The PDK used here is ASAP7 with modified .lib files: the timing, capacitance and power values were changed, while the .lef, .gds and wire RC files are unchanged. All results below are for the modified .lib, and differ from what the original PDK gives.

**config.mk**
```make
export PLATFORM = asap7
export DESIGN_NAME = wrr_prio_table_flat
export DESIGN_NICKNAME = d
export VERILOG_FILES = /design/src/rtl/wrr_prio_if.sv /design/src/rtl/wrr_prio_table.sv /design/src/flat_wrapper.sv
export SDC_FILE = /design/constraint.sdc
export NUM_CORES = 1
export LEC_CHECK = 0
export BUFFER_PORTS_ARGS = -buffer_cell BUFx2_ASAP7_75t_R
export CORE_MARGIN = 1.5
export CORE_UTILIZATION = 35
export CORNER = TC
export DETAILED_ROUTE_END_ITERATION = 16
export HOLD_SLACK_MARGIN = 2.0
export MAX_ROUTING_LAYER = M5
export PLACE_DENSITY = 0.63
export SLEW_MARGIN = 20
export SYNTH_ARGS = -nofsm -noshare
export SYNTH_HDL_FRONTEND = slang
export SYNTH_SLANG_ARGS = --single-unit
export TC_NLDM_LIB_FILES = /design/modified/asap7sc7p5t_AO_RVT_TT_nldm_211120.lib /design/modified/asap7sc7p5t_INVBUF_RVT_TT_nldm_220122.lib /design/modified/asap7sc7p5t_OA_RVT_TT_nldm_211120.lib /design/modified/asap7sc7p5t_SIMPLE_RVT_TT_nldm_211120.lib /design/modified/asap7sc7p5t_SEQ_RVT_TT_nldm_220123.lib
```
**constraint.sdc**
```tcl
# times in ps, capacitances in fF
create_clock -name clk -period 2040 [get_ports clk]
set_input_delay 510 -clock clk [delete_from_list [all_inputs] [get_ports clk]]
set_output_delay 510 -clock clk [all_outputs]
set_load 10 [all_outputs]
```
**src/rtl/wrr_prio_if.sv**
```systemverilog
// wrr_prio_if: priority-update, commit and grant signals between the WRR arbiter and its weight table.
interface wrr_prio_if #(
    parameter int N_REQ  = 32,
    parameter int PRIO_W = 4,
    parameter int ID_W   = 5
);
    logic                    prio_upt;
    logic [ID_W-1:0]         prio_id;
    logic [PRIO_W-1:0]       prio;
    logic                    round_end;
    logic                    grant_vld;
    logic [ID_W-1:0]         grant_id;
    logic [N_REQ*PRIO_W-1:0] prio_active;
    logic [N_REQ-1:0]        credit_nz;
    logic                    upt_pending;
    logic [7:0]              err_cnt;
    modport master (
        output prio_upt, prio_id, prio, round_end, grant_vld, grant_id,
        input  prio_active, credit_nz, upt_pending, err_cnt
    );
    modport slave (
        input  prio_upt, prio_id, prio, round_end, grant_vld, grant_id,
        output prio_active, credit_nz, upt_pending, err_cnt
    );
endinterface

```
**src/rtl/wrr_prio_table.sv**
```systemverilog
// wrr_prio_table: shadow/committed weight table with per-requester credit counters for a WRR arbiter.
module wrr_prio_table #(
    parameter int N_REQ        = 32,
    parameter int PRIO_W       = 4,
    parameter int ID_W         = 5,
    parameter int DEFAULT_PRIO = 1
) (
    input logic        clk,
    input logic        rst,
    wrr_prio_if.slave  bus
);
    localparam logic [ID_W:0]     N_LIM = (ID_W+1)'(N_REQ);
    localparam logic [PRIO_W-1:0] DEF   = PRIO_W'(DEFAULT_PRIO);
    logic [PRIO_W-1:0] shadow [N_REQ];
    logic [PRIO_W-1:0] active [N_REQ];
    logic [PRIO_W-1:0] credit [N_REQ];
    logic [N_REQ-1:0]  pending;
    logic [7:0]        err_q;
    logic              upt_ok;
    logic              gnt_ok;
    logic              upt_bad;
    assign upt_ok  = bus.prio_upt && ({1'b0, bus.prio_id} < N_LIM);
    assign upt_bad = bus.prio_upt && !({1'b0, bus.prio_id} < N_LIM);
    assign gnt_ok  = bus.grant_vld && ({1'b0, bus.grant_id} < N_LIM);
    // Commit reads pre-edge shadow/pending, so a same-cycle write lands for the next round.
    always_ff @(posedge clk or posedge rst) begin
        if (rst) begin
            for (int i = 0; i < N_REQ; i++) begin
                shadow[i] <= DEF;
                active[i] <= DEF;
                credit[i] <= DEF;
            end
            pending <= '0;
            err_q   <= '0;
        end else begin
            for (int i = 0; i < N_REQ; i++) begin
                if (upt_ok && bus.prio_id == ID_W'(i))
                    shadow[i] <= bus.prio;
                if (bus.round_end && pending[i])
                    active[i] <= shadow[i];
                if (bus.round_end)
                    credit[i] <= pending[i] ? shadow[i] : active[i];
                else if (gnt_ok && bus.grant_id == ID_W'(i) && credit[i] != '0)
                    credit[i] <= credit[i] - 1'b1;
                pending[i] <= (upt_ok && bus.prio_id == ID_W'(i)) ? 1'b1 :
                              bus.round_end ? 1'b0 : pending[i];
            end
            if (upt_bad && err_q != 8'hFF)
                err_q <= err_q + 8'd1;
        end
    end
    for (genvar g = 0; g < N_REQ; g++) begin : g_out
        assign bus.prio_active[g*PRIO_W +: PRIO_W] = active[g];
        assign bus.credit_nz[g] = |credit[g];
    end
    assign bus.upt_pending = |pending;
    assign bus.err_cnt     = err_q;
endmodule

```
**src/flat_wrapper.sv**
```systemverilog
// flat-port wrapper written by rule: the top's interface ports become plain ports
module wrr_prio_table_flat 
#(
    parameter int N_REQ        = 32,
    parameter int PRIO_W       = 4,
    parameter int ID_W         = 5,
    parameter int DEFAULT_PRIO = 1
)
  (clk, rst, bus_prio_upt, bus_prio_id, bus_prio, bus_round_end, bus_grant_vld, bus_grant_id, bus_prio_active, bus_credit_nz, bus_upt_pending, bus_err_cnt);
  wrr_prio_if #(.N_REQ(N_REQ), .PRIO_W(PRIO_W), .ID_W(ID_W)) bus_i ();
  input logic clk;
  input logic rst;
  input wire logic [$bits(bus_i.prio_upt)-1:0] bus_prio_upt;
  input wire logic [$bits(bus_i.prio_id)-1:0] bus_prio_id;
  input wire logic [$bits(bus_i.prio)-1:0] bus_prio;
  input wire logic [$bits(bus_i.round_end)-1:0] bus_round_end;
  input wire logic [$bits(bus_i.grant_vld)-1:0] bus_grant_vld;
  input wire logic [$bits(bus_i.grant_id)-1:0] bus_grant_id;
  output wire logic [$bits(bus_i.prio_active)-1:0] bus_prio_active;
  output wire logic [$bits(bus_i.credit_nz)-1:0] bus_credit_nz;
  output wire logic [$bits(bus_i.upt_pending)-1:0] bus_upt_pending;
  output wire logic [$bits(bus_i.err_cnt)-1:0] bus_err_cnt;
  assign bus_i.prio_upt = bus_prio_upt;
  assign bus_i.prio_id = bus_prio_id;
  assign bus_i.prio = bus_prio;
  assign bus_i.round_end = bus_round_end;
  assign bus_i.grant_vld = bus_grant_vld;
  assign bus_i.grant_id = bus_grant_id;
  assign bus_prio_active = bus_i.prio_active;
  assign bus_credit_nz = bus_i.credit_nz;
  assign bus_upt_pending = bus_i.upt_pending;
  assign bus_err_cnt = bus_i.err_cnt;
  wrr_prio_table #(.N_REQ(N_REQ), .PRIO_W(PRIO_W), .ID_W(ID_W), .DEFAULT_PRIO(DEFAULT_PRIO)) u_core (.clk(clk), .rst(rst), .bus(bus_i));
endmodule
```
**asap7_excerpts/config.mk**
```make
# Some lines of asap7/config.mk
# The design's config.mk overrides what is set with ?=.
export DONT_USE_CELLS          = *x1p*_ASAP7* *xp*_ASAP7*
export DONT_USE_CELLS          += SDF* ICG*
export MIN_ROUTING_LAYER       ?= M2
export MIN_CLK_ROUTING_LAYER   ?= M4
export MAX_ROUTING_LAYER       ?= M7
```
**asap7_excerpts/tech.lef**
```lef
# Some lines of asap7/lef/asap7_tech_1x_201209.lef
LAYER M1
  TYPE ROUTING ;
  DIRECTION VERTICAL ;
  PITCH 0.036 ;
  WIDTH 0.018 ;
END M1
LAYER M2
  TYPE ROUTING ;
  DIRECTION HORIZONTAL ;
  WIDTH 0.018 ;
  PITCH 0.045 0.036 ;
END M2
LAYER M3
  TYPE ROUTING ;
  DIRECTION VERTICAL ;
  PITCH 0.036 ;
  WIDTH 0.018 ;
END M3
LAYER M4
  TYPE ROUTING ;
  DIRECTION HORIZONTAL ;
  PITCH 0.048 ;
  WIDTH 0.024 ;
END M4
LAYER M5
  TYPE ROUTING ;
  DIRECTION VERTICAL ;
  PITCH 0.048 ;
  WIDTH 0.024 ;
END M5
LAYER M6
  TYPE ROUTING ;
  DIRECTION HORIZONTAL ;
  PITCH 0.064 ;
  WIDTH 0.032 ;
END M6
LAYER M7
  TYPE ROUTING ;
  DIRECTION VERTICAL ;
  PITCH 0.064 ;
  WIDTH 0.032 ;
  TYPE ROUTING ;
  DIRECTION VERTICAL ;
END M7
# Some lines of asap7/lef/asap7sc7p5t_28_R_1x_220121a.lef
SITE asap7sc7p5t
  CLASS CORE ;
  SIZE 0.054 BY 0.270 ;
END asap7sc7p5t
```
**asap7_excerpts/setRC.tcl**
```tcl
# Some lines of asap7/setRC.tcl
# kohm/um and fF/um, for estimates until the routed wires are extracted.
set_layer_rc -layer M2 -resistance 4.62311E-02 -capacitance 1.84542E-01
set_layer_rc -layer M3 -resistance 3.63251E-02 -capacitance 1.53955E-01
set_layer_rc -layer M4 -resistance 2.03083E-02 -capacitance 1.89434E-01
set_layer_rc -layer M5 -resistance 1.93005E-02 -capacitance 1.71593E-01
set_layer_rc -layer M6 -resistance 1.18619E-02 -capacitance 1.76146E-01
set_layer_rc -layer M7 -resistance 1.25311E-02 -capacitance 1.47030E-01
set_wire_rc -signal -resistance 3.23151E-02 -capacitance 1.73323E-01
set_wire_rc -clock -resistance 5.13971E-02 -capacitance 1.44549E-01
```
**asap7_excerpts/modified/cells.lib**
```liberty
/* Modified .lib (not the original ASAP7 values) */
/* Excerpt of the modified library that the flow read. It holds, for a selection of cell families,
   the type with the most instances after synthesis of run 1. Some cells of the worst setup path
   after synthesis of run 1 are included. Delay tables are given for some arcs of that path, cut to
   the rows and columns near its slews and loads. The other tables are samples, cut to their first
   index points. Units and nominal conditions, the same in each file, are given once. Other cells,
   attributes and tables are omitted. */
/* /design/modified/asap7sc7p5t_AO_RVT_TT_nldm_211120.lib (modified) */
library (asap7sc7p5t_AO_RVT_TT_nldm_211120) {
  delay_model : table_lookup;
  capacitive_load_unit (1,ff);
  leakage_power_unit : "1pW";
  time_unit : "1ps";
  voltage_unit : "1V";
  nom_voltage : 0.7;
  lu_table_template (delay_template_7x7_x1) {
    variable_1 : input_net_transition;
    variable_2 : total_output_net_capacitance;
  }
  cell (AO21x1_ASAP7_75t_R) {
    area : 0.08748;
    leakage_power () {
      value : 148.026;
    }
    pin (Y) {
      direction : output;
      function : "(A1 * A2) + (B)";
      timing () {
        related_pin : "A1";
        timing_sense : positive_unate;
        timing_type : combinational;
        cell_rise (delay_template_7x7_x1) {
          index_1 ("5, 10");
          index_2 ("0.72, 1.44");
          values ( \
            "17.8382, 21.3394", \
            "19.0235, 22.523" \
          );
        }
      }
    }
    pin (A1) {
      direction : input;
      capacitance : 0.483742;
    }
    pin (A2) {
      direction : input;
      capacitance : 0.495917;
    }
    pin (B) {
      direction : input;
      capacitance : 0.496541;
    }
  }
}
/* /design/modified/asap7sc7p5t_INVBUF_RVT_TT_nldm_220122.lib (modified) */
library (asap7sc7p5t_INVBUF_RVT_TT_nldm_211120) {
  lu_table_template (delay_template_7x7_x1) {
    variable_1 : input_net_transition;
    variable_2 : total_output_net_capacitance;
  }
  cell (BUFx2_ASAP7_75t_R) {
    area : 0.0729;
    leakage_power () {
      value : 186.904;
    }
    pin (Y) {
      direction : output;
      function : "A";
      timing () {
        related_pin : "A";
        timing_sense : positive_unate;
        timing_type : combinational;
        cell_rise (delay_template_7x7_x1) {
          index_1 ("40, 80");
          index_2 ("2.88, 5.76");
          values ( \
            "45.6288, 54.5707", \
            "56.5774, 65.5841" \
          );
        }
      }
    }
    pin (A) {
      direction : input;
      capacitance : 0.539622;
    }
  }
  cell (INVx1_ASAP7_75t_R) {
    area : 0.04374;
    leakage_power () {
      value : 110.503;
    }
    pin (Y) {
      direction : output;
      function : "!A";
      timing () {
        related_pin : "A";
        timing_sense : negative_unate;
        timing_type : combinational;
        cell_fall (delay_template_7x7_x1) {
          index_1 ("5, 10, 20");
          index_2 ("2.88, 5.76, 11.52");
          values ( \
            "15.4322, 26.46, 48.5483", \
            "17.5074, 28.4961, 50.458", \
            "21.714, 32.6825, 54.7508" \
          );
        }
      }
    }
    pin (A) {
      direction : input;
      capacitance : 0.576533;
    }
  }
}
/* /design/modified/asap7sc7p5t_OA_RVT_TT_nldm_211120.lib (modified) */
library (asap7sc7p5t_OA_RVT_TT_nldm_211120) {
  lu_table_template (delay_template_7x7_x1) {
    variable_1 : input_net_transition;
    variable_2 : total_output_net_capacitance;
  }
  power_lut_template (power_template_7x7_x1) {
    variable_1 : input_transition_time;
    variable_2 : total_output_net_capacitance;
  }
  cell (OA21x2_ASAP7_75t_R) {
    area : 0.10206;
    leakage_power () {
      value : 366.313;
    }
    pin (Y) {
      direction : output;
      function : "(A1 * B) + (A2 * B)";
      timing () {
        related_pin : "A1";
        timing_sense : positive_unate;
        timing_type : combinational;
        cell_rise (delay_template_7x7_x1) {
          index_1 ("5, 10");
          index_2 ("1.44, 2.88");
          values ( \
            "31.1317, 36.5748", \
            "33.3764, 38.8158" \
          );
        }
      }
      internal_power () {
        related_pin : "B";
        when : "(!A1 * A2)";
        rise_power (power_template_7x7_x1) {
          index_1 ("5, 10, 20");
          index_2 ("1.44, 2.88, 5.76");
          values ( \
            "0.274611, 0.287882, 0.301346", \
            "0.268757, 0.281627, 0.295435", \
            "0.262141, 0.268099, 0.283096" \
          );
        }
      }
    }
    pin (A1) {
      direction : input;
      capacitance : 0.477028;
    }
    pin (A2) {
      direction : input;
      capacitance : 0.503006;
    }
    pin (B) {
      direction : input;
      capacitance : 0.492482;
    }
  }
}
/* /design/modified/asap7sc7p5t_SIMPLE_RVT_TT_nldm_211120.lib (modified) */
library (asap7sc7p5t_SIMPLE_RVT_TT_nldm_211120) {
  lu_table_template (delay_template_7x7_x1) {
    variable_1 : input_net_transition;
    variable_2 : total_output_net_capacitance;
  }
  power_lut_template (power_template_7x7_x1) {
    variable_1 : input_transition_time;
    variable_2 : total_output_net_capacitance;
  }
  cell (AND3x1_ASAP7_75t_R) {
    area : 0.08748;
    leakage_power () {
      value : 200.512;
    }
    pin (Y) {
      direction : output;
      function : "(A * B * C)";
    }
    pin (A) {
      direction : input;
      capacitance : 0.57796;
    }
    pin (B) {
      direction : input;
      capacitance : 0.541955;
    }
    pin (C) {
      direction : input;
      capacitance : 0.541244;
    }
  }
  cell (AND4x1_ASAP7_75t_R) {
    area : 0.10206;
    pin (Y) {
      direction : output;
      function : "(A * B * C * D)";
      timing () {
        related_pin : "B";
        timing_sense : positive_unate;
        timing_type : combinational;
        cell_rise (delay_template_7x7_x1) {
          index_1 ("5, 10, 20");
          index_2 ("0.72, 1.44");
          values ( \
            "32.7585, 37.6471", \
            "34.0053, 38.8667", \
            "36.5577, 41.4074" \
          );
        }
      }
      timing () {
        related_pin : "D";
        timing_sense : positive_unate;
        timing_type : combinational;
        cell_rise (delay_template_7x7_x1) {
          index_1 ("10, 20, 40");
          index_2 ("0.72, 1.44");
          values ( \
            "35.6814, 40.5486", \
            "37.5048, 42.3641", \
            "40.5478, 45.4712" \
          );
        }
      }
    }
    pin (A) {
      direction : input;
      capacitance : 0.582728;
    }
    pin (B) {
      direction : input;
      capacitance : 0.541471;
    }
    pin (C) {
      direction : input;
      capacitance : 0.538318;
    }
    pin (D) {
      direction : input;
      capacitance : 0.556423;
    }
  }
  cell (AND5x1_ASAP7_75t_R) {
    area : 0.11664;
    pin (Y) {
      direction : output;
      function : "(A * B * C * D * E)";
      timing () {
        related_pin : "E";
        timing_sense : positive_unate;
        timing_type : combinational;
        cell_rise (delay_template_7x7_x1) {
          index_1 ("5, 10, 20, 40");
          index_2 ("5.76, 11.52");
          values ( \
            "70.947, 98.5005", \
            "72.0918, 99.6367", \
            "73.9538, 101.49", \
            "76.9405, 104.498" \
          );
        }
      }
    }
    pin (A) {
      direction : input;
      capacitance : 0.505145;
    }
    pin (B) {
      direction : input;
      capacitance : 0.458309;
    }
    pin (C) {
      direction : input;
      capacitance : 0.457399;
    }
    pin (D) {
      direction : input;
      capacitance : 0.45881;
    }
    pin (E) {
      direction : input;
      capacitance : 0.494924;
    }
  }
  cell (NAND2x1_ASAP7_75t_R) {
    area : 0.08748;
    leakage_power () {
      value : 113.132;
    }
    pin (Y) {
      direction : output;
      function : "(!A) + (!B)";
      timing () {
        related_pin : "A";
        timing_sense : negative_unate;
        timing_type : combinational;
        cell_rise (delay_template_7x7_x1) {
          index_1 ("5, 10, 20");
          index_2 ("0.72, 1.44, 2.88");
          values ( \
            "11.6224, 14.9423, 21.4175", \
            "13.5436, 16.9725, 23.4261", \
            "17.6408, 21.005, 27.5387" \
          );
        }
      }
      internal_power () {
        related_pin : "B";
        rise_power (power_template_7x7_x1) {
          index_1 ("5, 10, 20");
          index_2 ("0.72, 1.44");
          values ( \
            "0.288904, 0.300396", \
            "0.277538, 0.286542", \
            "0.266294, 0.273145" \
          );
        }
      }
    }
    pin (A) {
      direction : input;
      capacitance : 0.930772;
    }
    pin (B) {
      direction : input;
      capacitance : 0.930911;
    }
  }
  cell (NOR2x1_ASAP7_75t_R) {
    area : 0.08748;
    leakage_power () {
      value : 156.74;
    }
    pin (Y) {
      direction : output;
      function : "(!A * !B)";
      timing () {
        related_pin : "A";
        timing_sense : negative_unate;
        timing_type : combinational;
        cell_rise (delay_template_7x7_x1) {
          index_1 ("5, 10");
          index_2 ("0.72, 1.44");
          values ( \
            "11.7751, 15.3347", \
            "13.6828, 17.2705" \
          );
        }
      }
    }
    pin (A) {
      direction : input;
      capacitance : 0.831129;
    }
    pin (B) {
      direction : input;
      capacitance : 0.844259;
    }
  }
  cell (OR3x1_ASAP7_75t_R) {
    area : 0.08748;
    leakage_power () {
      value : 107.677;
    }
    pin (Y) {
      direction : output;
      function : "(A) + (B) + (C)";
      timing () {
        related_pin : "A";
        timing_sense : positive_unate;
        timing_type : combinational;
        cell_rise (delay_template_7x7_x1) {
          index_1 ("5, 10, 20");
          index_2 ("0.72, 1.44");
          values ( \
            "21.9528, 27.0022", \
            "24.7177, 29.7576", \
            "29.4614, 34.5135" \
          );
        }
      }
    }
    pin (A) {
      direction : input;
      capacitance : 0.425886;
    }
    pin (B) {
      direction : input;
      capacitance : 0.398205;
    }
    pin (C) {
      direction : input;
      capacitance : 0.398411;
    }
  }
  cell (TIEHIx1_ASAP7_75t_R) {
    area : 0.04374;
    leakage_power () {
      value : 1.51692;
    }
    pin (H) {
      direction : output;
      function : "1";
    }
  }
  cell (XNOR2x2_ASAP7_75t_R) {
    area : 0.16038;
    leakage_power () {
      value : 286.21;
    }
    pin (Y) {
      direction : output;
      function : "(A * B) + (!A * !B)";
      timing () {
        related_pin : "A";
        timing_sense : positive_unate;
        timing_type : combinational;
        when : "B";
        cell_rise (delay_template_7x7_x1) {
          index_1 ("5, 10");
          index_2 ("1.44, 2.88, 5.76");
          values ( \
            "22.5675, 26.3761, 32.9167", \
            "23.7574, 27.5655, 34.1074" \
          );
        }
      }
    }
    pin (A) {
      direction : input;
      capacitance : 0.992108;
    }
    pin (B) {
      direction : input;
      capacitance : 0.959155;
    }
  }
}
/* /design/modified/asap7sc7p5t_SEQ_RVT_TT_nldm_220123.lib (modified) */
library (asap7sc7p5t_SEQ_RVT_TT_nldm_220123) {
  lu_table_template (delay_template_7x7) {
    variable_1 : input_net_transition;
    variable_2 : total_output_net_capacitance;
  }
  power_lut_template (passive_power_template_7x1) {
    variable_1 : input_transition_time;
  }
  cell (DFFASRHQNx1_ASAP7_75t_R) {
    area : 0.37908;
    leakage_power () {
      value : 311.639;
    }
    pin (QN) {
      direction : output;
      function : "IQN";
      timing () {
        related_pin : "CLK";
        timing_sense : non_unate;
        timing_type : rising_edge;
        cell_rise (delay_template_7x7) {
          index_1 ("5, 10");
          index_2 ("2.88, 5.76");
          values ( \
            "85.1521, 103.632", \
            "87.4168, 105.898" \
          );
        }
      }
    }
    pin (CLK) {
      direction : input;
      capacitance : 0.314771;
      internal_power () {
        when : "(!D * !RESETN * !SETN * !QN)";
        rise_power (passive_power_template_7x1) {
          index_1 ("5, 10, 20");
          values ( \
            "0.37382, 0.369751, 0.362919" \
          );
        }
      }
    }
    pin (D) {
      direction : input;
      capacitance : 0.381942;
    }
    pin (RESETN) {
      direction : input;
      capacitance : 0.503057;
    }
    pin (SETN) {
      direction : input;
      capacitance : 0.734026;
    }
    ff (IQN,IQNN) {
      clear : "!SETN";
      clocked_on : "CLK";
      next_state : "!D";
      preset : "!RESETN";
    }
  }
}
```
(results with the modified .lib)
==> Word-level counts from Yosys, hierarchy flattened <==
Cells that the tools add are included.
{ "word_totals": {"out_inout_bits": 169, "register_bits": 416, "wordCells": 610} }
{ "classes": {"add_sub_neg": 32, "n_mux": 129, "n_reduce_logical": 259, "eq_ne": 62} }
{ "op_table": {"columns": ["operator", "n"], "rows": [
  ["$mux 4", 96],
  ["$eq 5x5->1 const B", 32],
  ["$logic_and 1x1->1", 128],
  ["$reduce_bool 2->1", 64],
  ["$reduce_bool 4->1", 32],
  ["$reduce_or 4->1", 32],
  ["$sub 4x1->4 const B", 32],
  ["$eq 5x4->1 const B", 16],
  ["$eq 5x3->1 const B", 8],
  ["$mux 1", 33],
  ["$reduce_or 32->1", 1],
  ["$eq 5x2->1 const B", 4],
  ["$eq 5x1->1 const B", 2],
  ["$logic_not 5->1", 2]
]} }

==> Depth between registers and ports, before layout <==
Gate-level depths: netlist of run 1.
{ "depth": {"word_depth": 5, "ltp_mapped": 7, "mapped_depth_nobuf": 4} }

==> Worst setup path before layout of run 1 <==
No wires, ideal clock.
{ "synth_timing": {"path_type": "register to output", "start": "reg u_core.pending[5]", "end": "out bus_upt_pending", "required_time_ps": 1530.0, "arrival_time_ps": 310.2, "setup_slack_ps": 1219.8, "path_stages_with_launch": 6, "cell_sequence": "DFFASRHQNx1 > BUFx2 > AND4x1 > AND5x1 > AND4x1 > INVx1"} }
{ "synth_via": {"elab_chain_cells": 1} }
{ "synth_rtl": {"columns": ["element", "line", "rtl"], "rows": [
  ["start, declared", "wrr_prio_table.sv:17", "logic [N_REQ-1:0] pending;"],
  ["start signal, assigned by index", "wrr_prio_table.sv:45", "pending[i] <= (upt_ok && bus.prio_id == ID_W'(i)) ? 1'b1 :"],
  ["$reduce_or 32->1", "wrr_prio_table.sv:56", "assign bus.upt_pending = |pending;"],
  ["end, declared", "flat_wrapper.sv:21", "output wire logic [$bits(bus_i.upt_pending)-1:0] bus_upt_pending;"]
]} }
No other way between the ends.

==> Worst setup path in the final report of run 1 <==
{ "layout_timing": {"start": "reg u_core.pending[1]", "end": "out bus_upt_pending"} }
The elaborated chain is that of the path after synthesis.

==> The excerpt's cells in the synthesized netlist of run 1 <==
{ "synth_cell_usage": {"columns": ["cell_type", "n", "total_area_um2"], "rows": [
  ["DFFASRHQNx1", 416, 157.697],
  ["NAND2x1", 319, 27.906],
  ["INVx1", 281, 12.291],
  ["BUFx2", 191, 13.924],
  ["OA21x2", 169, 17.248],
  ["AND3x1", 159, 13.909],
  ["AO21x1", 131, 11.460],
  ["AND4x1", 73, 7.450],
  ["OR3x1", 63, 5.511],
  ["NOR2x1", 34, 2.974],
  ["AND5x1", 26, 3.033],
  ["XNOR2x2", 13, 2.085],
  ["TIEHIx1", 1, 0.044],
  ["types not in the excerpt (22)", 534, 61.338],
  ["total", 2410, 336.871]
]} }

==> Cell delays on the worst setup path before layout of run 1 <==
No wires, ideal clock.
{ "synth_launch": {"path_type": "register to output", "launch_clock_arrival_ps": 0.0} }
{ "synth_path_arcs": {"columns": ["cell_type", "arc", "edges", "in_slew_ps", "fanout", "output_load_fF", "arc_delay_ps"], "rows": [
  ["DFFASRHQNx1", "CLK->QN", "rise->rise", 0.0, 4, 3.33, 85.8],
  ["BUFx2", "A->Y", "rise->rise", 56.4, 10, 4.54, 55.3],
  ["AND4x1", "D->Y", "rise->rise", 36.5, 1, 0.49, 38.5],
  ["AND5x1", "E->Y", "rise->rise", 16.1, 1, 0.54, 48.3],
  ["AND4x1", "B->Y", "rise->rise", 18.8, 1, 0.58, 35.3],
  ["INVx1", "A->Y", "rise->fall", 15.7, 1, 10.00, 47.1]
]} }
{ "synth_path_end": {"arrival_time_ps": 310.2, "required_time_ps": 1530.0, "setup_slack_ps": 1219.8} }

(results with the modified .lib)
==> results of run 1 <==
## Yosys cell counts (all sizes together)
cell and number:
OAI22 11, AO31 2, TIELO 1, AOI21 118, NAND3 6, AO22 1
AO221 4, AO32 4, XNOR2 13, BUF 207, AND2 105, OA33 1
OA211 95, NAND2 319, DFFASRHQN 416, AND4 73, OR2 17, TIEHI 1
NOR3 3, OR4 55, AOI211 14, OA21 169, AND5 26, NOR2 34
OR5 27, OAI21 31, AND3 159, OR3 63, OA31 20, AO21 132
INV 283
## layer usage
metal  share of wire (%)  track usage, %  vias up
M1                     -               -     8612
M2                    39            21.2    14100
M3                    48            17.1     1458
M4                    10            2.36      173
M5                   2.5            1.28        0
M6                     0               -        0
M7                     0               -        -
## through the flow
step	setup slack, ps	cells	hold slack [ps]	cell area [um2]	util [%]
after detailed placement	1012	3107	71.6	363	38.1
after global placement	1012	3107	70.8	363	38.1
after CTS	1009	3146	70.9	372	39.0
final	1019	3148	70.3	373	39.1
after global routing	998	3148	72.3	373	39.1
after floorplan	33.7	2832	69.4	355	-
## area by class of cell
class                      count  area (um2)  share of cell area, %
clock buffer                  34        8.51                   2.29
clock inverter                 5       0.394                  0.106
inverter                     283        12.5                   3.35
multi-input combinational   1502         151                   40.6
sequential                   416         158                   42.3
tap                          286        8.34                   2.24
tie                          424        18.5                   4.98
timing repair buffer         198        15.4                   4.13
## path summary, 6_finish.rpt
check                                           startpoint                    endpoint  slack, ps
max in group asynchronous                              rst           u_core.shadow[40]       1250
min in group asynchronous                              rst  u_core.bus.prio_active[46]        384
worst max-delay path                     u_core.pending[1]             bus_upt_pending       1019
worst min-delay path            u_core.bus.prio_active[76]  u_core.bus.prio_active[76]         70
worst max register to register           u_core.credit[77]           u_core.credit[79]       1667
worst min register to register  u_core.bus.prio_active[76]  u_core.bus.prio_active[76]         70
## power by group
part           leakage [nW]  switching (W)  internal [W]  total (W)
logic                   288       0.000121      0.000113   0.000234
clock network          18.9      0.0000697     0.0000927   0.000162
registers              85.8      0.0000385      0.000377   0.000416
## placed cells by master, fill, tap and decap left out, drive strengths merged, types with 3 or more instances in the layout
cell type | netlist | layout
OA31 | 20 | 20
OR4 | 55 | 55
BUF | 207 | 232
OA211 | 95 | 95
OR5 | 27 | 27
NAND3 | 6 | 6
AND5 | 26 | 26
OAI22 | 11 | 11
INV | 283 | 288
OR2 | 17 | 17
OAI21 | 31 | 31
AND3 | 159 | 159
AO221 | 4 | 4
AOI211 | 14 | 14
NOR2 | 34 | 34
DFFASRHQN | 416 | 416
AOI21 | 118 | 118
XNOR2 | 13 | 13
AND2 | 105 | 105
NAND2 | 319 | 319
OA21 | 169 | 169
AO32 | 4 | 4
NOR3 | 3 | 3
TIEHI | 1 | 416
TIELO | 1 | 8
OR3 | 63 | 63
AND4 | 73 | 73
AO21 | 132 | 132
## kinds of logic after synthesis
logic type	synth area share [%]
flip-flops	46.8
XOR/XNOR	0.619
other	0.0260
buffers and inverters	8.27
AND/OR/NAND/NOR	24.2
AO/OA/AOI/OAI	20.0
## sequential cells by signal, indices dropped and copies added, names as in the netlist
name	flops
u_core.pending	32
u_core.bus.prio_active	128
u_core.shadow	128
u_core.credit	128
==> summary.txt, run 1 <==
Status
  – Status: finished clean

Critical path
  – Most frequent cell on the critical path: AND4x1
  – CP Max Fanout: 8
  – Max incr delay on CP: 129 ps
  – Worst R2R Path Depth: 4
  – Slowest CP cell: DFFASRHQNx1
  – WP data required: about 1500 ps
  – Critical Path AT: a little over 500 ps
  – WP buf/inv: 2
  – CP delay by family, top: simple AND/OR/NAND/NOR gates
  – Startpoint types: flip-flop
  – CP Depth: 5
  – Setup crit end kind: primary output
  – Critical path class: flip-flop to primary output
  – CP Cell Sequence: AND4x1 -> AND5x1 -> AND4x1 -> INVx1 -> BUFx2

Clocking
  – Clock Pin Slew Worst Setup and Hold Paths: around 28 ps
  – Sink Count: approximately 420
  – Post-CTS Setup Repair Bufs: 0
  – Clock Tree Root: BUFx8
  – CTS tree: done
  – Clk Latency, worst-skew pair: about 150 ps
  – CTS buffer count: 23
  – Clk buf depth: 3
  – Post-CTS Resized: 0
  – Htree depth: 1
  – Hold buffers post-CTS: 0

Logic synthesis
  – Synthesized instance count: 2410
  – Synth Register Bits: between 400 and 500
  – Synthesized cell area: between 300 and 400 um2
  – Seq/Total Area, Yosys: 46.8%
  – Yosys top cell by area: DFFASRHQNx1
  – Top cells by area, synth: DFFASRHQNx1, NAND2x1, OA21x2
  – Yosys Warn Count: 1
  – Synth unique cells: 35
  – Synth Area per Inst: roughly 0.14 um2
  – Area share of the largest cell type after synthesis: between 40 and 50%

STA
  – Tmin final: around 1000 ps
  – Final-report hold violation count: 0
  – Final Skew: between 15 and 20 ps
  – Slew Limit Fails: 0
  – Relative slew slack: 21.4%
  – Crit share post-route: between 50 and 60%
  – Final setup fails: 0
  – Max Freq: 979 MHz
  – Worst-Margin Slew: 251 ps
  – RSZ-0062 raised after global routing: no
  – TNS Setup: 0 ps

Pwr
  – Total power: approximately 0.0008 W
  – Leakage power: 392 nW
  – PwrDens: ~2200 nW/um2
  – Peak supply drop: roughly 740 uV

Drt
  – Number of vias per cell: 7.74
  – Drt drc: 0
  – Drt wl/cell: approximately 2.7 um
  – DRT antenna net count: 0
  – M2 Routed Length: between 3 and 4 mm
  – Wire length on M4: between 800 and 900 um
  – Detailed Route WL: ~8.6 mm
  – M3 WL: 4.17 mm
  – Vias: about 24000
  – DRT Pass-1 Iters: 4
  – Initial DRC count: ~700

Floorplanning
  – Rows: roughly 110
  – Height of the die: between 30 and 40 um
  – Starting density of the core: about a third
  – DIE AREA: between 1000 and 1500 um2
  – Die W: roughly 34 um
  – CORE AREA: between 900 and 1000 um2
  – I/O pins: about 190

Global route
  – Remaining Overflow, GRT: 0
  – First-pass GRT wire length: around 13 mm
  – GRT Overall Usage: 11.2%
  – Largest net degree at the start of global routing: 87
  – Vias in the first global route: slightly above 20000

Finish
  – Filler cell count: 4810
  – Nets@finish: ~2900
  – Fraction of layout cells with a size suffix above 1: 23.2%
  – Ant diodes: 0
  – P&R area growth vs syn: 10.6%

Worst hold path
  – Worst Hold Class: flip-flop to flip-flop
  – Worst hold path depth: 1

Placement
  – GPL Wtd Cong: around 0.63
  – Post-DP HPWL: ~6 mm
  – IO Port Bufs: roughly 180

Job
  – # Max-Cap Violations: 0
(Power assumes the default switching activity.)
==> run 2: changes to the inputs <==
- clock period: 2040 -> 870 ps (I/O delays scaled with it)
(results with the modified .lib)
==> summary.txt, run 2 (same netlist as run 1, synthesis figures left out) <==
Critical path
  – Setup crit end kind: primary output
  – Critical Path AT: 521 ps (+10 ps)
  – Critical path origin: u_core.pending[1]
  – R2R Path Start: u_core.credit[77]
  – CP Depth: 5 (unchanged)
  – WP buf/inv: 2 (unchanged)
  – Worst R2R Path Depth: 4 (unchanged)
  – Most frequent cell on the critical path: AND4x1
  – CP Cell Sequence: AND4x1 -> AND5x1 -> AND4x1 -> INVx1 -> BUFx2
  – WP data required: 653 ps (-878 ps)
  – Slowest CP cell: DFFASRHQNx1
  – CP delay by family, top: simple AND/OR/NAND/NOR gates
  – Max incr delay on CP: 131 ps (+2 ps)
  – CP Max Fanout: 8 (unchanged)
  – Critical path class: flip-flop to primary output
  – Startpoint types: flip-flop

Drt
  – Wire length on M4: 901 um (+1.6%)
  – DRT Pass-1 Iters: 5 (+1)
  – DRT antenna net count: 0 (unchanged)
  – Vias: 24400 (-0.029%)
  – Drt wl/cell: 2.72 um (-0.37%)
  – M2 Routed Length: 3.26 mm (-1.9%)
  – Drt drc: 0 (unchanged)
  – M3 WL: 4.22 mm (+1.2%)
  – Number of vias per cell: 7.73 (-0.12%)
  – Detailed Route WL: 8.57 mm (-0.28%)
  – Initial DRC count: 745 (+8.4%)

Job
  – # Max-Cap Violations: 0 (unchanged)

STA
  – TNS Setup: 0 ps (unchanged)
  – Relative slew slack: 24.4% (+3.0 points)
  – Slew Limit Fails: 0 (unchanged)
  – Final Skew: 14.4 ps (-1.47 ps)
  – Final setup fails: 0 (unchanged)
  – Crit share post-route: a little over four fifths
  – Max Freq: about 1400 MHz
  – Final-report hold violation count: 0 (unchanged)
  – Worst-Margin Slew: 242 ps (-9.57 ps)
  – RSZ-0062 raised after global routing: no
  – Final WS setup: 131 ps (-888 ps)
  – Tmin final: around 740 ps

Clocking
  – Hold buffers post-CTS: 0 (unchanged)
  – Clk buf depth: 3 (unchanged)
  – Clock Tree Root: BUFx8
  – Clk Latency, worst-skew pair: 150 ps (+3 ps)
  – CTS tree: done
  – Post-CTS Resized: 0 (unchanged)
  – Post-CTS Setup Repair Bufs: 0 (unchanged)
  – Htree depth: 1 (unchanged)
  – Sink Count: 416 (unchanged)
  – CTS buffer count: 23 (unchanged)
  – Clock Pin Slew Worst Setup and Hold Paths: 24 ps (-4 ps)

Pwr
  – Peak supply drop: 1750 uV (+140%)
  – Leakage power: 394 nW (+0.52%)
  – PwrDens: 5090 nW/um2 (+130%)

Placement
  – IO Port Bufs: 179 (unchanged)
  – GPL Wtd Cong: 0.636 (+1.6%)
  – Place WS: 234 ps (-777 ps)
  – Post-DP HPWL: 6.11 mm (+1.6%)

Floorplanning
  – Height of the die: 34.0 um (unchanged)
  – Die W: 34.0 um (unchanged)
  – DIE AREA: 1160 um2 (unchanged)
  – Starting density of the core: 35.3% (unchanged)
  – Rows: 114 (unchanged)
  – CORE AREA: 954 um2 (unchanged)
  – I/O pins: 188 (unchanged)

Worst hold path
  – Worst hold path depth: 1 (unchanged)
  – Hold Crit Start: u_core.bus.prio_active[88]
  – Worst Hold Class: flip-flop to flip-flop

Status
  – Status: finished clean

Finish
  – Fraction of layout cells with a size suffix above 1: 23.3% (+0.080 points)
  – Most frequent cells in the layout: DFFASRHQNx1, TIEHIx1, NAND2x1, INVx1, BUFx2
  – Ant diodes: 0 (unchanged)
  – Register area: 158 um2 (unchanged)
  – Area of the multi-input gates: 151 um2 (unchanged)
  – P&R area growth vs syn: 11.0%
  – Filler cell count: 4800 (-0.21%)
  – Nets@finish: 2867 (unchanged)

Global route
  – GRT Overall Usage: 11.2% (+0.021 points)
  – Vias in the first global route: 20700 (+0.32%)
  – Remaining Overflow, GRT: 0 (unchanged)
  – First-pass GRT wire length: 12.6 mm (+0.53%)
  – Largest net degree at the start of global routing: 148 (+70%)
==> run 2: cell type report <==
class / instances / share of cell area [%]
well taps: 286 / 2.23
multi-input cells: 1502 / 40.5
tie cells: 424 / 4.96
repair buffers: 198 / 4.34
clock buffers: 38 / 2.24
flip-flops and latches: 416 / 42.2
clock inverters: 4 / 0.211
inverters: 283 / 3.37
==> run 2: per-layer routing <==
| layer | track usage (%) | part of all wire [%] | vias up |
|---|---|---|---|
| M1 | - | - | 8615 |
| M3 | 17.4 | 49 | 1469 |
| M4 | 2.41 | 11 | 168 |
| M5 | 1.16 | 2.2 | 0 |
| M2 | 21.0 | 38 | 14100 |
| M6 | - | 0 | 0 |
| M7 | - | 0 | - |
==> run 2: worst paths after layout <==
check	slack, ps	endpoint
setup / recovery	131	bus_upt_pending
hold / removal	70	u_core.bus.prio_active[88]
min in group asynchronous	86	u_core.shadow[83]
max in group asynchronous	459	u_core.shadow[44]
setup reg to reg	495	u_core.credit[79]
hold reg to reg	70	u_core.bus.prio_active[88]
==> run 2: per-stage QoR <==
| stage | hold WS, ps | total power, W | instances | util, % | cell area (um2) |
|---|---|---|---|---|---|
| 2_1_floorplan | 69.4 | 0.00147 | 2832 | - | 355 |
| 3_3_place_gp | 70.9 | 0.00154 | 3107 | 38.1 | 364 |
| 3_5_place_dp | 71.5 | 0.00155 | 3107 | 38.1 | 364 |
| 4_1_cts | 70.8 | 0.00191 | 3149 | 39.1 | 373 |
| 5_1_grt | 72.9 | 0.00195 | 3151 | 39.2 | 374 |
| 6_report | 70.0 | 0.00190 | 3151 | 39.2 | 374 |
==> run 2: where the power goes <==
| part | leakage [nW] | switching (W) | internal (W) |
|---|---|---|---|
| combinational | 290 | 0.000284 | 0.000266 |
| sequential | 85.8 | 0.0000898 | 0.000884 |
| clock | 18.6 | 0.000166 | 0.000211 |
| total | 394 | 0.000539 | 0.00136 |
==> run 2: worst register-to-register path, stage by stage, from the launching register on <==
cell and delay (ps):
DFFASRHQNx1 102, AND4x1 48, OR5x1 115, OA211x2 76, AO21x2 30
==> run 3: changes to the inputs <==
- PLACE_DENSITY: 0.63 -> 0.61
- clock period: 870 -> 690 ps (I/O delays scaled with it)
(results with the modified .lib)
==> summary.txt, run 3 (same netlist as run 1, synthesis figures left out) <==
Status
  – Status: finished clean

Placement
  – GPL Wtd Cong: 0.654 (+2.9%)
  – Post-DP HPWL: 6.30 mm (+3.1%)
  – Placement Cell Area: 365 um2 (+0.23%)
  – IO Port Bufs: 179 (unchanged)
  – Place WS: 125 ps (-109 ps)

Pwr
  – Cell Int Power: 0.00174 W (+28%)
  – Sw Pwr: 0.000686 W (+27%)
  – Leakage power: 400 nW (+1.4%)
  – Sequential Power Share: 50.7% (-0.5 points)
  – PwrDens: 6450 nW/um2 (+27%)
  – Switching portion of total power: 28.3% (-0.091 points)
  – Peak supply drop: 2650 uV (+51%)
  – Combinational Power Share: 28.7% (-0.2 points)
  – Clk pwr share: 20.7% (+0.9 points)

STA
  – TNS Setup: 0 ps (unchanged)
  – Relative slew slack: 17.5% (-6.9 points)
  – Crit share post-route: between 90% and 100%
  – Final setup fails: 0 (unchanged)
  – Slew Limit Fails: 0 (unchanged)
  – Final-report hold violation count: 0 (unchanged)
  – RSZ-0062 raised after global routing: no
  – Tmin final: 675 ps
  – Final Skew: 15.8 ps (+1.36 ps)
  – Final WS setup: 15.1 ps (-116 ps)
  – Max Freq: about 1500 MHz
  – Worst-Margin Slew: 264 ps (+22.1 ps)

Drt
  – Wire length on M4: 940 um (+4.3%)
  – DRT antenna net count: 0 (unchanged)
  – Drt drc: 0 (unchanged)
  – Detailed Route WL: 8.70 mm (+1.5%)
  – Initial DRC count: 812 (+9.0%)
  – M3 WL: 4.20 mm (-0.47%)
  – DRT Pass-1 Iters: 4 (-1)
  – M2 Routed Length: 3.34 mm (+2.3%)
  – Drt wl/cell: 2.74 um (+0.83%)
  – Number of vias per cell: 7.69 (-0.56%)
  – Vias: 24400 (+0.11%)

Global route
  – Vias in the first global route: 20700 (+0.029%)
  – Remaining Overflow, GRT: 0 (unchanged)
  – Largest net degree at the start of global routing: 116 (-22%)
  – First-pass GRT wire length: 12.7 mm (+1.1%)
  – GRT Overall Usage: 11.4% (+0.17 points)

Clocking
  – CTS tree: done
  – CTS buffer count: 24 (+4.3%)
  – Clk buf depth: 3 (unchanged)
  – Post-CTS Resized: 0 (unchanged)
  – Clk Latency, worst-skew pair: 152 ps (about the same)
  – Hold buffers post-CTS: 0 (unchanged)
  – Htree depth: 1 (unchanged)
  – Clock Tree Root: BUFx8
  – Sink Count: 416 (unchanged)
  – Post-CTS Setup Repair Bufs: 0 (unchanged)
  – Clock Pin Slew Worst Setup and Hold Paths: 21 ps (-2 ps)

Critical path
  – CP Max Fanout: 7 (-1)
  – Setup crit end kind: primary output
  – Startpoint types: flip-flop
  – Critical path class: flip-flop to primary output
  – Critical Path AT: 502 ps (-19 ps)
  – WP data required: 518 ps (-135 ps)

Floorplanning
  – Rows: 114 (unchanged)
  – CORE AREA: 954 um2 (unchanged)
  – I/O pins: 188 (unchanged)
  – Die W: 34.0 um (unchanged)
  – DIE AREA: 1160 um2 (unchanged)
  – Starting density of the core: 35.3% (unchanged)
  – Height of the die: 34.0 um (unchanged)

Job
  – # Max-Cap Violations: 0 (unchanged)

Finish
  – Final instance area: 376 um2 (+0.49%)
  – Fraction of layout cells with a size suffix above 1: 23.8% (+0.56 points)
  – Most frequent cells in the layout: DFFASRHQNx1, TIEHIx1, NAND2x1, INVx1, BUFx2
  – P&R area growth vs syn: 11.5%
  – Ant diodes: 0 (unchanged)
  – Nets@finish: 2887 (+0.70%)

Worst hold path
  – Worst Hold Class: input port to async pin
[run 3: changes by cell type in the layout (fill, tap and decap cells not counted), sizes merged]
cell,delta
BUF,+19
INV,+4
CKINVDC,-2
[run 3: final timing paths]
path | from | end | slack (ps) | cells after the start
worst max-delay path | u_core.pending[29] | bus_upt_pending | 15 | 5
worst min-delay path | rst | u_core.bus.prio_active[34] | 41 | 2
worst max register to register | u_core.credit[77] | u_core.credit[79] | 320 | 4
worst min register to register | u_core.bus.prio_active[8] | u_core.bus.prio_active[8] | 70 | 1
max in group asynchronous | rst | u_core.credit[40] | 378 | 4
min in group clk | u_core.bus.prio_active[8] | u_core.bus.prio_active[8] | 70 | 1
[run 3: final cells by class]
class / instances / area (um2)
tap: 286 / 8.34
clock buffer: 38 / 8.98
timing repair buffer: 217 / 17.8
sequential: 416 / 158
fill: 4863 / 578
tie: 424 / 18.5
clock inverter: 6 / 0.481
inverter: 283 / 12.6
multi-input combinational: 1502 / 151
[run 3: power groups by stage]
stage / Sequential, W / Combinational (W) / Clock [W]
after floorplan: 0.00124 / 0.000611 / 0
after global placement: 0.00126 / 0.000692 / 0
after detailed placement: 0.00126 / 0.000695 / 0
after CTS: 0.00123 / 0.000697 / 0.000505
after global routing: 0.00124 / 0.000725 / 0.000526
final: 0.00123 / 0.000695 / 0.000501
[run 3: metal layers]
layer,GRT usage [%],part of all wire (%),vias to the layer above
M1,-,-,8656
M2,21.7,38,14100
M3,17.2,48,1429
M4,2.31,11,188
M5,1.47,2.6,0
M6,-,0,0
M7,-,0,-
[run 3: metrics by stage]
| step | hold WS [ps] | std cells | utilization, % | total power, W |
|---|---|---|---|---|
| 2_1_floorplan | 69.4 | 2832 | - | 0.00185 |
| 3_3_place_gp | 70.7 | 3114 | 38.2 | 0.00195 |
| 3_5_place_dp | 71.6 | 3114 | 38.2 | 0.00195 |
| 4_1_cts | 49.5 | 3158 | 39.2 | 0.00243 |
| 5_1_grt | 34.4 | 3172 | 39.4 | 0.00249 |
| 6_report | 41.0 | 3172 | 39.4 | 0.00242 |
[run 3: worst max-delay path, stage by stage (launching register included)]
cell	delay, ps
DFFASRHQNx1	107
AND4x1	56
AND5x1	60
AND4x1	56
INVx1	15
BUFx2	56
